[config.mk]
export PLATFORM = asap7
export DESIGN_NAME = wb_rst_seq
export DESIGN_NICKNAME = d
export VERILOG_FILES = /design/src/rtl/wb_rst_seq_pkg.sv /design/src/rtl/wb_rst_seq.sv
export SDC_FILE = /design/constraint.sdc
export NUM_CORES = 1
export LEC_CHECK = 0
export BUFFER_PORTS_ARGS = -buffer_cell BUFx2_ASAP7_75t_R
export CORE_MARGIN = 3
export CORE_UTILIZATION = 35
export CORNER = TC
export CTS_BUF_LIST = BUFx8_ASAP7_75t_R BUFx16f_ASAP7_75t_R
export CTS_CLUSTER_DIAMETER = 8
export DETAILED_ROUTE_END_ITERATION = 8
export HOLD_SLACK_MARGIN = 8.0
export SYNTH_ARGS = -nofsm -noshare
export SYNTH_HDL_FRONTEND = slang
export SYNTH_SLANG_ARGS = --single-unit
[constraint.sdc]
# times in ps, capacitances in fF
create_clock -name clk_i -period 190 [get_ports clk_i]
set_input_delay 28.5 -clock clk_i [delete_from_list [all_inputs] [get_ports clk_i]]
set_output_delay 28.5 -clock clk_i [all_outputs]
set_load 5 [all_outputs]
[src/rtl/wb_rst_seq_pkg.sv]
// Shared types and helpers for the Wishbone SYSCON reset sequencer.
package wb_rst_seq_pkg;

   // Sequencer state: RUN = all resets released, HOLD = rst_o[0] held,
   // STAGE = releasing higher stages one by one.
   typedef enum logic [1:0] {
      RUN   = 2'd0,
      HOLD  = 2'd1,
      STAGE = 2'd2
   } wb_rst_seq_state_t;

   // Counter width large enough for the longer of the two intervals,
   // never narrower than one bit.
   function automatic int cnt_width(input int hold, input int gap);
      int m;
      m = (hold > gap) ? hold : gap;
      cnt_width = (m > 1) ? $clog2(m) : 1;
   endfunction

   // Width of the stage index, never narrower than one bit.
   function automatic int stage_width(input int stages);
      stage_width = (stages > 1) ? $clog2(stages) : 1;
   endfunction

endpackage

[src/rtl/wb_rst_seq.sv]
// Wishbone SYSCON reset generator: merges the system reset with level
// reset requests and releases staged rst_o outputs in index order after a
// minimum hold time. All outputs come straight from flops.
module wb_rst_seq
   import wb_rst_seq_pkg::*;
#(
   parameter int N_SRC       = 4,
   parameter int STAGES      = 2,
   parameter int HOLD_CYCLES = 16,
   parameter int GAP_CYCLES  = 4
) (
   input  logic              clk_i,
   input  logic              sync_rst_i,
   input  logic [N_SRC-1:0]  rst_req_i,
   input  logic              cause_clr_i,
   output logic [STAGES-1:0] rst_o,
   output logic              busy_o,
   output logic [N_SRC:0]    cause_o
);

   localparam int CW = cnt_width(HOLD_CYCLES, GAP_CYCLES);
   localparam int SW = stage_width(STAGES);

   localparam logic [CW-1:0] HOLD_LAST  = CW'(HOLD_CYCLES - 1);
   localparam logic [CW-1:0] GAP_LAST   = CW'(GAP_CYCLES - 1);
   localparam logic [CW-1:0] CNT_ONE    = CW'(1);
   localparam logic [SW-1:0] STAGE_ONE  = SW'(1);
   localparam logic [SW-1:0] STAGE_LAST = SW'(STAGES - 1);

   // Elaboration-time parameter range checks.
   if (N_SRC < 1) begin : g_bad_n_src
      $error("wb_rst_seq: N_SRC must be >= 1");
   end
   if (STAGES < 1) begin : g_bad_stages
      $error("wb_rst_seq: STAGES must be >= 1");
   end
   if (HOLD_CYCLES < 1) begin : g_bad_hold
      $error("wb_rst_seq: HOLD_CYCLES must be >= 1");
   end
   if (GAP_CYCLES < 1) begin : g_bad_gap
      $error("wb_rst_seq: GAP_CYCLES must be >= 1");
   end

   wb_rst_seq_state_t state_r, state_nxt_s;
   logic [CW-1:0]     cnt_r, cnt_nxt_s;
   logic [SW-1:0]     stage_r, stage_nxt_s;
   logic [STAGES-1:0] rst_r, rst_nxt_s;
   logic              busy_r, busy_nxt_s;
   logic [N_SRC:0]    cause_r, cause_nxt_s;

   // Next-state, counter, stage and cause computation.
   always_comb begin
      state_nxt_s = state_r;
      cnt_nxt_s   = cnt_r;
      stage_nxt_s = stage_r;
      rst_nxt_s   = rst_r;
      busy_nxt_s  = busy_r;

      // Clear only when idle; a request arriving with the clear survives.
      if ((state_r == RUN) && cause_clr_i) begin
         cause_nxt_s = {1'b0, rst_req_i};
      end else begin
         cause_nxt_s = cause_r | {1'b0, rst_req_i};
      end

      if (|rst_req_i) begin
         // Any request restarts the whole sequence from the top.
         state_nxt_s = HOLD;
         cnt_nxt_s   = '0;
         stage_nxt_s = '0;
         rst_nxt_s   = '1;
         busy_nxt_s  = 1'b1;
      end else begin
         case (state_r)
            HOLD: begin
               if (cnt_r == HOLD_LAST) begin
                  rst_nxt_s[0] = 1'b0;
                  cnt_nxt_s    = '0;
                  stage_nxt_s  = STAGE_ONE;
                  if (STAGES == 1) begin
                     state_nxt_s = RUN;
                     busy_nxt_s  = 1'b0;
                  end else begin
                     state_nxt_s = STAGE;
                  end
               end else begin
                  cnt_nxt_s = cnt_r + CNT_ONE;
               end
            end
            STAGE: begin
               if (cnt_r == GAP_LAST) begin
                  rst_nxt_s[stage_r] = 1'b0;
                  cnt_nxt_s          = '0;
                  if (stage_r == STAGE_LAST) begin
                     state_nxt_s = RUN;
                     busy_nxt_s  = 1'b0;
                     stage_nxt_s = '0;
                  end else begin
                     stage_nxt_s = stage_r + STAGE_ONE;
                  end
               end else begin
                  cnt_nxt_s = cnt_r + CNT_ONE;
               end
            end
            RUN: begin
               rst_nxt_s  = '0;
               busy_nxt_s = 1'b0;
               cnt_nxt_s  = '0;
            end
            default: begin
               // Illegal encoding: fall back to a full reset sequence.
               state_nxt_s = HOLD;
               cnt_nxt_s   = '0;
               stage_nxt_s = '0;
               rst_nxt_s   = '1;
               busy_nxt_s  = 1'b1;
            end
         endcase
      end
   end

   // State registers with synchronous system reset taking priority.
   always_ff @(posedge clk_i) begin
      if (sync_rst_i) begin
         state_r <= HOLD;
         cnt_r   <= '0;
         stage_r <= '0;
         rst_r   <= '1;
         busy_r  <= 1'b1;
         cause_r <= {1'b1, {N_SRC{1'b0}}};
      end else begin
         state_r <= state_nxt_s;
         cnt_r   <= cnt_nxt_s;
         stage_r <= stage_nxt_s;
         rst_r   <= rst_nxt_s;
         busy_r  <= busy_nxt_s;
         cause_r <= cause_nxt_s;
      end
   end

   assign rst_o   = rst_r;
   assign busy_o  = busy_r;
   assign cause_o = cause_r;

endmodule

After elaboration in Yosys (flattened, before gate mapping) --
Index checks and enable logic that the tools add are counted.
Cells by class: $add $sub $neg 2, order comparisons 2, equality and inequality tests 7, muxes and demuxes 21, bitwise gates (word level) 5, reductions and logical operators 9
Operators with widths (count):
- 1-bit case mux with 3 select lines | 4
- 2-bit 2-to-1 mux | 4
- 4-bit 2-to-1 mux | 2
- 4-bit case mux with 2 select lines | 1
- 1-bit 2-to-1 mux | 7
- 2-bit inequality test (second input constant) | 3
- 2-bit case mux with 3 select lines | 1
- 3-bit AND reduction | 2
- 5-bit 2-to-1 mux | 1
- 5-bit by 4-bit bitwise OR with 5-bit output | 1
- 5-bit OR reduction | 1
- 4-bit by 1-bit adder with 4-bit output (second input constant) | 1
- 4-bit by 2-bit == test with 1-bit output (second input constant) | 1
- 4-bit == test (second input constant) | 1
- 2-bit AND reduction | 2
- 4-bit AND reduction | 1
- 2-bit AND | 1
- 2-bit by 1-bit == test with 1-bit output (second input constant) | 1
- 2-bit == test (second input constant) | 1
- 1-bit logical AND | 2
- 2-bit zero test | 1
- 1-bit by 2-bit < comparator with 1-bit output (second input constant) | 1
- 1-bit inverter | 2
- 2-bit inverter | 1
- other kinds (3) | 3
Word-level totals: bits in registers 15, input port bits 7, output and inout bits 8, logic and storage cells 53

Longest topological paths before layout --
Gate-level depths: netlist of the first run.
depth after elaboration 8, depth in mapped cells 5, gate-level depth less buffers 4

Worst setup path before layout of the first run --
OpenSTA, ideal clock, no wires.
path type register to register, from reg state_r[1], to reg stage_r, setup time 5.7 ps, arrival time 199.6 ps, data required time 184.3 ps, slack -15.3 ps, cell stages (with the launch flop) 6, buffers on the path 1, clock period less this slack 205.3 ps, cell sequence DFFHQNx1 -> INVx2 -> OA211x2 -> BUFx6f -> OA211x2 -> AO21x2
On the way: longest elaborated chain between the ends 3, elaborated cells between the ends (all ways) 8, those cells by class eq/ne: 4; mux: 1; bitwise: 1; reduce/logical: 2
Ends and longest elaborated chain:
- from (decl) | RTL line wb_rst_seq.sv:44 | wb_rst_seq_state_t state_r, state_nxt_s;
- from (signal assigned) | RTL line wb_rst_seq.sv:132 | state_r <= state_nxt_s;
- 2-bit == test, or another cell as far along | RTL line wb_rst_seq.sv:74 | case (state_r)
- 2-bit inequality test (no source line) / 1-bit inverter (equally long branches)
- 3-bit AND reduction (no source line)
- to (signal assigned) | RTL line wb_rst_seq.sv:134 | stage_r <= stage_nxt_s;
- to (decl) | RTL line wb_rst_seq.sv:46 | logic [SW-1:0] stage_r, stage_nxt_s;
Parallel ways exist; a longest one is shown, timed or not. A chain may end at the register's enable or synchronous reset.

Worst setup path after layout of the first run --
from reg cnt_r[1], to reg stage_r
On the way: longest elaborated chain between the ends 3, elaborated cells between the ends (all ways) 5, those cells by class eq/ne: 4; reduce/logical: 1
Ends and longest elaborated chain:
- from (decl) | RTL line wb_rst_seq.sv:45 | logic [CW-1:0] cnt_r, cnt_nxt_s;
- from (signal assigned) | RTL line wb_rst_seq.sv:133 | cnt_r <= cnt_nxt_s;
- 4-bit by 2-bit == test with 1-bit output / 4-bit == test (equally long branches) | RTL line wb_rst_seq.sv:91, wb_rst_seq.sv:76
- 2-bit inequality test (no source line)
- 3-bit AND reduction (no source line) *
Every way passes the cells marked *; elsewhere a longest branch is shown, timed or not.

==> results of run 1 <==
sequential cells by signal, indices dropped and copies added (netlist names):
name / count
rst_o: 2
state_r: 2
stage_r: 1
cnt_r: 4
busy_o: 1
cause_o: 5
cells in the mapped netlist:
| cell | count |
|---|---|
| NAND2x1 | 3 |
| DFFHQNx1 | 15 |
| AO21x1 | 4 |
| NOR2x1 | 8 |
| OR3x1 | 1 |
| OA21x2 | 10 |
| OR4x1 | 1 |
| AND4x1 | 1 |
| INVx2 | 1 |
| OA211x2 | 2 |
| INVx1 | 11 |
| XOR2x2 | 2 |
| BUFx6f | 1 |
| OR2x2 | 4 |
| AND2x2 | 1 |
| AO221x1 | 1 |
| OAI21x1 | 3 |
| AO21x2 | 1 |
| AND3x1 | 5 |
worst max-delay path: stages, from the launching register on:
cell	delay, ps
DFFHQNx1	56
OR2x2	30
OA211x2	39
OA211x2	34
AO21x2	25
layout make-up:
cell class | count | area share [%]
multi-input combinational | 47 | 34.3
tap | 36 | 7.73
clock inverter | 1 | 0.322
inverter | 12 | 3.97
sequential | 15 | 32.2
timing repair buffer | 29 | 17.6
clock buffer | 3 | 3.87
placed cells by master (no fill, tap or decap):
cell type and count:
AND2x2 1, AND3x1 5, AND4x1 1, AO21x1 4
AO21x2 1, AO221x1 1, BUFx2 14, BUFx3 14
BUFx6f 1, BUFx8 3, DFFHQNx1 15, INVx1 12
INVx2 1, NAND2x1 3, NOR2x1 8, OA211x2 2
OA21x2 10, OAI21x1 3, OR2x2 4, OR3x1 1
OR4x1 1, XOR2x2 2
power by group through the flow:
stage / Clock (W) / Combinational, W / Sequential (W)
final: 0.0000845 / 0.0000141 / 0.0000969
after global routing: 0.0000888 / 0.0000148 / 0.0000969
after CTS: 0.0000865 / 0.0000143 / 0.0000968
after detailed placement: 0 / 0.0000143 / 0.0000993
after global placement: 0 / 0.0000142 / 0.0000993
after floorplan: 0 / 0.00000856 / 0.0000992
cell families after synthesis:
kind of cell	count (synthesis)	synth area share, %
AND/OR/NAND/NOR	24	21.9
AO/OA/AOI/OAI	21	22.7
flip-flops	15	45.0
buffers and inverters	13	7.06
XOR/XNOR	2	3.30
per-layer routing:
metal,track usage [%],up-vias
M1,-,310
M3,3.85,30
M7,0,-
M2,3.95,356
M5,0.901,0
M6,0,0
M4,1.76,10
what timing repair did:
| item | CTS | global route |
|---|---|---|
| pin swaps | 1 | 3 |
| setup buffers | 2 | 3 |
| setup endpoints to repair | 1 | 2 |
| gates resized for setup | 0 | 0 |
stage by stage:
stage          cell area, µm²  setup TNS (ps)  util, %
3_5_place_dp             12.5           -1.42     49.1
2_1_floorplan            9.71           -24.0        -
3_3_place_gp             12.5          -0.105     49.1
4_1_cts                  13.3               0     52.3
6_report                 13.6               0     53.3
5_1_grt                  13.6           -3.55     53.3
final timing paths:
check | startpoint | to | slack (ps) | cells past startpoint
worst min register to register | cause_o[4]$_SDFFE_PP1P_ | cause_o[4]$_SDFFE_PP1P_ | 53 | 1
worst max register to register | cnt_r[1]$_SDFF_PP0_ | stage_r$_SDFFE_PP0P_ | 0.9 | 4
worst max-delay path | cnt_r[1]$_SDFF_PP0_ | stage_r$_SDFFE_PP0P_ | 0.9 | 4
worst min-delay path | rst_req_i[1] | cause_o[1]$_SDFF_PP0_ | 11 | 2
==> impl_metrics.tcl, run 1 <==
set metrics [dict create \
    outcome "finished clean" \
    crit_arrival_ps 229 \
    drt-initial-drc-count 12 \
    max_freq_ghz 5.29 \
    wl_m3_um 90 \
    drv_slew 0 \
    power_density_nw_per_um2 14400 \
    synth_fp_nets 82 \
    criticalPathCategory "register to register" \
    grt_pass1_vias 690 \
    irDropWorstVdd_v 0.00901 \
    clockRootBuffer "BUFx8" \
    p_comb_share_pct 7.2 \
    dp_hpwl_um 159 \
    dieArea_um2 127 \
    p_total_w 0.000195 \
    pwr-share-seq_pct 49.6 \
    drive_above_1_share_pct 49.5 \
    grt_start_max_net_pins 9 \
    worst_pin_slew_ps 58.0 \
    numPlacedInstances 134 \
    top_layer_used "M5" \
    skew_ps 1.03 \
    wl_m4_um 19 \
    leakagePower_nw 14.3 \
    overflow 0 \
    synthDominantCellAreaShare_pct 45.0 \
    nNetsFinal 115 \
    post-place-ws_ps -1.42 \
    ys_seq_area_share_pct 45.0 \
    dieWidth_um 11.3 \
    ant_nets 0 \
    setup_violations 0 \
    antennaDiodeCount 0 \
    place.gp.congestion 0.458 \
    dr.pass1.iters 2 \
    hold_violations 0 \
    maxCapViolCount 0 \
    wl_per_cell_um 1.40 \
    rsz0062_at_grt "yes" \
    clk_pin_slew_ps 13 \
    via_per_inst 4.94 \
    fin_cells 143 \
    worstHoldPathType "primary input to register" \
    fin_ws_ps 0.930 \
    io_pins 15 \
    swShare_pct 19.8 \
    grt_pass1_wl_um 326 \
    synth_area_leaders "DFFHQNx1 45%, OA21x2 11%, NOR2x1 7.2%" \
    synth_area_per_cell_um2 0.129 \
    clock_latency_ps 43 \
    startpoint_type "register" \
    clkPwrFrac_pct 43.2 \
    netlist.top_cell.by_area "DFFHQNx1" \
    start_util_pct 38.1 \
    path_max_fanout 5 \
    clockBufferDepth 2 \
    synth_cell_types 19 \
    yosysWarnings 1 \
    netlist_instances 75 \
    fillers 138 \
    finalCriticalPeriod_ps 189 \
    grt.total_usage_pct 2.12 \
    cts_buffers 3 \
    wl_m2_um 77 \
    register_area_um2 4.37 \
    syn-cell-area_um2 9.71 \
    postCtsHoldBufs 0 \
    whs_ps 11.0 \
    power.net_switching_w 0.0000386 \
    cp-end-kind "register" \
    coreArea_um2 25.5 \
    die_h_um 11.3 \
    post-route-period-util_pct 99.5 \
    drcViolationCount 0 \
    multi_input_comb_area_um2 4.65 \
    cts_htree_levels 1 \
    num_vias 706 \
    layout-area-overhead-vs-synth_pct 39.8 \
    maxSlewHeadroom_pct 81.9 \
    cp.required_ps 230 \
    wl_um 200 \
    cts_tree "built" \
    cts_sinks 15 \
    io_buffer_count 14 \
    core.rowCount 18 \
    ys_ff_latch 15 \
    intPower_w 0.000157 \
]
Power figures use the tool's default switching activity.
==> run 2: changes to the inputs <==
CORE_UTILIZATION = 48   (was 35)
MAX_ROUTING_LAYER = M5   (was unset)
PLACE_DENSITY = 0.75   (was unset)
==> run 2 against run 1 <==
The flow now finishes with violations (negative setup slack). Via count is 6.1% higher. Sequential share of layout area is 0.17 points higher. Core utilization is 22 points higher. Wire length is 0.50% higher. Non-clock buffer count is 1 higher. Maximum frequency is 1.8% lower. Worst hold slack worse by 1.0 ps. Cell count is 3.5% lower. Cell area is 0.54% lower. Setup slack worse by 3.4 ps. Combinational power hardly changed. Sequential power hardly changed. Critical endpoint is now rst_o[0]$_SDFFE_PP1P_. Largest power group unchanged. Highest routed layer unchanged.
==> impl_metrics.tcl, run 2 (same netlist as run 1, synthesis figures left out) <==
set metrics [dict create \
    r2r_slack_ps -2 \
    maxCapViolCount 0 \
    fin_area_um2 13.5 \
    grt_start_max_net_pins 10 \
    layout-area-overhead-vs-synth_pct 39.0 \
    skew_ps 1.37 \
    cts_buffers 3 \
    ant_nets 0 \
    leakagePower_nw 14.6 \
    startpoint_type "register" \
    cp.required_ps 229 \
    hold_end "cause_o[1]$_SDFF_PP0_" \
    wl_per_cell_um 1.46 \
    fillers 91 \
    drcViolationCount 0 \
    coreArea_um2 17.9 \
    num_vias 749 \
    fin_cells 138 \
    postCtsResizedCells 0 \
    numPlacedInstances 128 \
    clk_pin_slew_ps 14 \
    grt_use_m4_pct 1.49 \
    criticalPathCategory "register to register" \
    gr-usage-m2_pct 4.52 \
    r2r_cells 4 \
    grt_pass1_wl_um 312 \
    cts_sinks 15 \
    irDropWorstVdd_v 0.00446 \
    io_pins 15 \
    busiest_layer "M2" \
    drv_slew 0 \
    antennaDiodeCount 0 \
    outcome "finished with violations" \
    layout_common_cells "15 x DFFHQNx1, 15 x BUFx3, 14 x BUFx2, 11 x INVx1, 10 x OA21x2" \
    post-route-period-util_pct 101 \
    violations "negative setup slack" \
    clock_latency_ps 44 \
    start_util_pct 54.1 \
    placed_cell_area_um2 12.3 \
    worstHoldStart "rst_req_i[1]" \
    wl_um 201 \
    grt.total_usage_pct 2.93 \
    grt_pass1_vias 713 \
    finalCriticalPeriod_ps 192 \
    drive_above_1_share_pct 50.9 \
    drt-initial-drc-count 7 \
    dieWidth_um 10.5 \
    rsz0062_at_grt "yes" \
    max_freq_ghz 5.20 \
    clockRootBuffer "BUFx8" \
    clockBufferDepth 2 \
    cts_htree_levels 1 \
    worstHoldPathType "primary input to register" \
    maxSlewHeadroom_pct 81.7 \
    power_density_nw_per_um2 14700 \
    place.gp.congestion 0.503 \
    die_h_um 10.5 \
    io_buffer_count 14 \
    dieArea_um2 110 \
    cp-end-kind "register" \
    core.rowCount 15 \
    setup_violations 2 \
    r2r-start "cnt_r[2]$_SDFF_PP0_" \
    via_per_inst 5.43 \
    worst_pin_slew_ps 58.6 \
    holdPathStages 2 \
    dp_hpwl_um 154 \
    gr-usage-m3_pct 3.58 \
    fin_ws_ps -2.44 \
    dr.pass1.iters 2 \
    finalCoreUtilization_pct 75.3 \
    cts_tree "built" \
    overflow 0 \
    nNetsFinal 116 \
    largest_reg_flops 5 \
    hold_violations 0 \
    crit_arrival_ps 232 \
    path_max_fanout 4 \
    rr_endpoint "rst_o[0]$_SDFFE_PP1P_" \
]
run 2: changes by cell type in the layout (fill, tap and decap cells not counted), sizes merged:
cell  before  now
BUF       32   33
run 2: layer usage:
layer  share of wire (%)  wire [µm]  up-vias
M1                     -          -      312
M2                    39         78      380
M3                    41         83       44
M4                   9.5         19       13
M5                    10         20        0
M6                     0          0        0
M7                     0          0        -
run 2: worst max-delay path by stage:
stage	cells after the start	end	slack, ps	startpoint
2_1_floorplan	5	stage_r$_SDFFE_PP0P_	-15	state_r[1]$_SDFFE_PP0P_
6_report	4	rst_o[0]$_SDFFE_PP1P_	-2	cnt_r[2]$_SDFF_PP0_
3_3_place_gp	4	stage_r$_SDFFE_PP0P_	1	cnt_r[0]$_SDFF_PP0_
3_5_place_dp	4	stage_r$_SDFFE_PP0P_	-4	cnt_r[1]$_SDFF_PP0_
5_1_grt	4	rst_o[0]$_SDFFE_PP1P_	-4	cnt_r[2]$_SDFF_PP0_
4_1_cts	4	rst_o[0]$_SDFFE_PP1P_	-0.9	cnt_r[2]$_SDFF_PP0_
run 2: report_power, final:
part	switching (W)	internal, W	total [W]
Clock	0.0000327	0.0000549	0.0000876
Sequential	0.00000129	0.0000954	0.0000967
Combinational	0.00000735	0.00000677	0.0000141
run 2: area by class of cell:
class / count / area (µm²) / area share [%]
Clock inverter: 1 / 0.0583 / 0.432
Clock buffer: 3 / 0.525 / 3.89
Tap cell: 30 / 0.875 / 6.48
Sequential cell: 15 / 4.37 / 32.4
Inverter: 12 / 0.539 / 4.00
Multi-Input combinational cell: 47 / 4.65 / 34.4
Timing Repair Buffer: 30 / 2.48 / 18.4
run 2: worst max-delay path, cell delays in order (launching register included):
cell and delay (ps):
DFFHQNx1 59, OR3x1 46, OR2x2 32, AO21x1 20, AO221x1 30
run 2: timing repair:
action / CTS / global route
hold endpoints to repair: 0 / 0
setup endpoints to repair: 2 / 2
pin swaps: 3 / 5
hold buffers: 0 / 0
setup buffers: 2 / 4
run 2: metrics by stage:
step | hold slack (ps) | TNS (ps) | total power (W) | setup WS [ps]
final | 10.0 | -3.70 | 0.000198 | -2.44
after floorplan | 39.4 | -24.0 | 0.000108 | -15.3
after CTS | 9.72 | -0.903 | 0.000200 | -0.903
after global routing | 9.74 | -8.15 | 0.000203 | -4.26
after detailed placement | 52.4 | -3.70 | 0.000114 | -3.70
after global placement | 52.2 | 0 | 0.000113 | 1.24
==> run 3: changes to the inputs <==
CAP_MARGIN = 40   (was unset)
CORE_UTILIZATION = 50   (was 48)
CTS_BUF_LIST = BUFx8_ASAP7_75t_R   (was BUFx8_ASAP7_75t_R BUFx16f_ASAP7_75t_R)
PLACE_DENSITY = 0.77   (was 0.75)
SKIP_LAST_GASP = 1   (was unset)
==> run 3 against run 2 <==
The run now ends clean. Sequential share of layout area increased by 0.070 points. Critical path type unchanged. Register-to-register slack improved by 5 ps. Sequential cell count unchanged. Cell area decreased by 0.22%. Largest cell class unchanged. Wire length decreased by 1.5%. Die area decreased by 1.7%. Clock power about the same. Critical endpoint unchanged. Worst hold slack about the same. Global-route usage increased by 0.14 points.
==> impl_metrics.tcl, run 3 (same netlist as run 1, synthesis figures left out) <==
set metrics [dict create \
    postCtsHoldBufs 0 \
    dieWidth_um 10.4 \
    drive_above_1_share_pct 50.5 \
    clock_latency_ps 44 \
    via_per_inst 5.35 \
    grt_start_max_net_pins 10 \
    max_freq_ghz 5.34 \
    gr-usage-m3_pct 3.75 \
    maxSlewHeadroom_pct 82.1 \
    grt_use_m4_pct 1.42 \
    dr.pass1.iters 2 \
    wl_m3_um 81 \
    r2r_slack_ps 3 \
    r2r-start "cnt_r[2]$_SDFF_PP0_" \
    whs_ps 10.0 \
    gr-usage-m2_pct 4.97 \
    post-route-period-util_pct 98.6 \
    irDropWorstVdd_v 0.00503 \
    outcome "finished clean" \
    setup_violations 0 \
    timing.critical_path.from "cnt_r[2]$_SDFF_PP0_" \
    io_pins 15 \
    clk_pin_slew_ps 14 \
    layout_common_cells "15 x DFFHQNx1, 14 x BUFx2, 13 x BUFx3, 11 x INVx1, 10 x OA21x2" \
    finalCriticalPeriod_ps 187 \
    leakagePower_nw 14.6 \
    drv_slew 0 \
    dp_hpwl_um 154 \
    worstHoldStart "rst_req_i[0]" \
    layout-area-overhead-vs-synth_pct 38.7 \
    postCtsResizedCells 0 \
    wl_per_cell_um 1.45 \
    crit_path_cell_trace "OR3x1 > OR2x2 > AO21x1 > AO221x1" \
    criticalPathCategory "register to register" \
    max_stage_delay_ps 59 \
    wl_m4_um 21 \
    p_total_w 0.000199 \
    cts_sinks 15 \
    place.gp.congestion 0.519 \
    cts_buffers 3 \
    maxCapViolCount 0 \
    grt.total_usage_pct 3.07 \
    power_density_nw_per_um2 14800 \
    cp.required_ps 230 \
    io_buffer_count 14 \
    num_vias 733 \
    ant_nets 0 \
    r2r_cells 4 \
    critPathSlowestCell "DFFHQNx1" \
    dieArea_um2 108 \
    startpoint_type "register" \
    nNetsFinal 115 \
    drcViolationCount 0 \
    path_max_fanout 4 \
    drt-initial-drc-count 10 \
    rsz0062_at_grt "yes" \
    coreArea_um2 17.7 \
    grt_pass1_vias 704 \
    worst_pin_slew_ps 57.1 \
    holdPathStages 2 \
    busiest_layer "M2" \
    clockRootBuffer "BUFx8" \
    crit_arrival_ps 227 \
    skew_ps 1.57 \
    cp-end-kind "register" \
    clockBufferDepth 2 \
    rr_endpoint "rst_o[0]$_SDFFE_PP1P_" \
    largest_reg_flops 5 \
    wl_um 198 \
    start_util_pct 54.8 \
    die_h_um 10.4 \
    worstHoldPathType "primary input to register" \
    cts_tree "built" \
    wl_m2_um 78 \
    cts_htree_levels 1 \
    post-place-ws_ps -1.68 \
    hold_violations 0 \
    hold_end "cause_o[0]$_SDFF_PP0_" \
    mostFrequentLayoutCell "DFFHQNx1" \
    finalCoreUtilization_pct 76.0 \
    grt_pass1_wl_um 321 \
    core.rowCount 15 \
    overflow 0 \
    setup_tns_ps 0 \
    antennaDiodeCount 0 \
    fin_ws_ps 2.60 \
]
-- run 3: how the worst max path moves through the flow --
stage,slack [ps],endpoint,cells past startpoint
global route,-1,rst_o[0]$_SDFFE_PP1P_,4
global placement,2,stage_r$_SDFFE_PP0P_,4
finish,3,rst_o[0]$_SDFFE_PP1P_,4
CTS,2,rst_o[0]$_SDFFE_PP1P_,4
detailed placement,-2,stage_r$_SDFFE_PP0P_,4
floorplan,-15,stage_r$_SDFFE_PP0P_,5
-- run 3: where the power goes --
group	leakage (nW)	internal, W	switching [W]
Sequential	3.29	0.0000954	0.00000131
Clock	0.767	0.0000549	0.0000329
Combinational	10.5	0.00000688	0.00000730
Total	14.6	0.000157	0.0000416
-- run 3: per-layer routing --
layer	share of wire (%)	up-vias
M1	-	310
M2	39	371
M3	41	39
M4	11	13
M5	8.6	0
M6	0	0
M7	0	-
-- run 3: repair_timing --
| item | in CTS | in global routing |
|---|---|---|
| pin swaps | 1 | 3 |
| endpoints found under the setup margin | 1 | 2 |
| setup buffers | 3 | 1 |
-- run 3: area by class of cell --
type	instances	area, µm²
timing repair buffer	29	2.45
sequential	15	4.37
fill	97	4.24
clock buffer	3	0.525
multi-input combinational	47	4.65
clock inverter	1	0.0583
tap	30	0.875
inverter	12	0.539
-- run 3: through the flow --
stage          instances  cell area, µm²
2_1_floorplan         75            9.71
3_3_place_gp         129            12.5
3_5_place_dp         129            12.5
4_1_cts              136            13.4
5_1_grt              137            13.5
6_report             137            13.5
-- run 3: worst max-delay path: cells and delay by family, from the launching register on --
kind / cells / cell delay, ps
AOI/OAI and AO/OA: 2 / 50
DFF: 1 / 59
and+or+nand+nor: 2 / 74
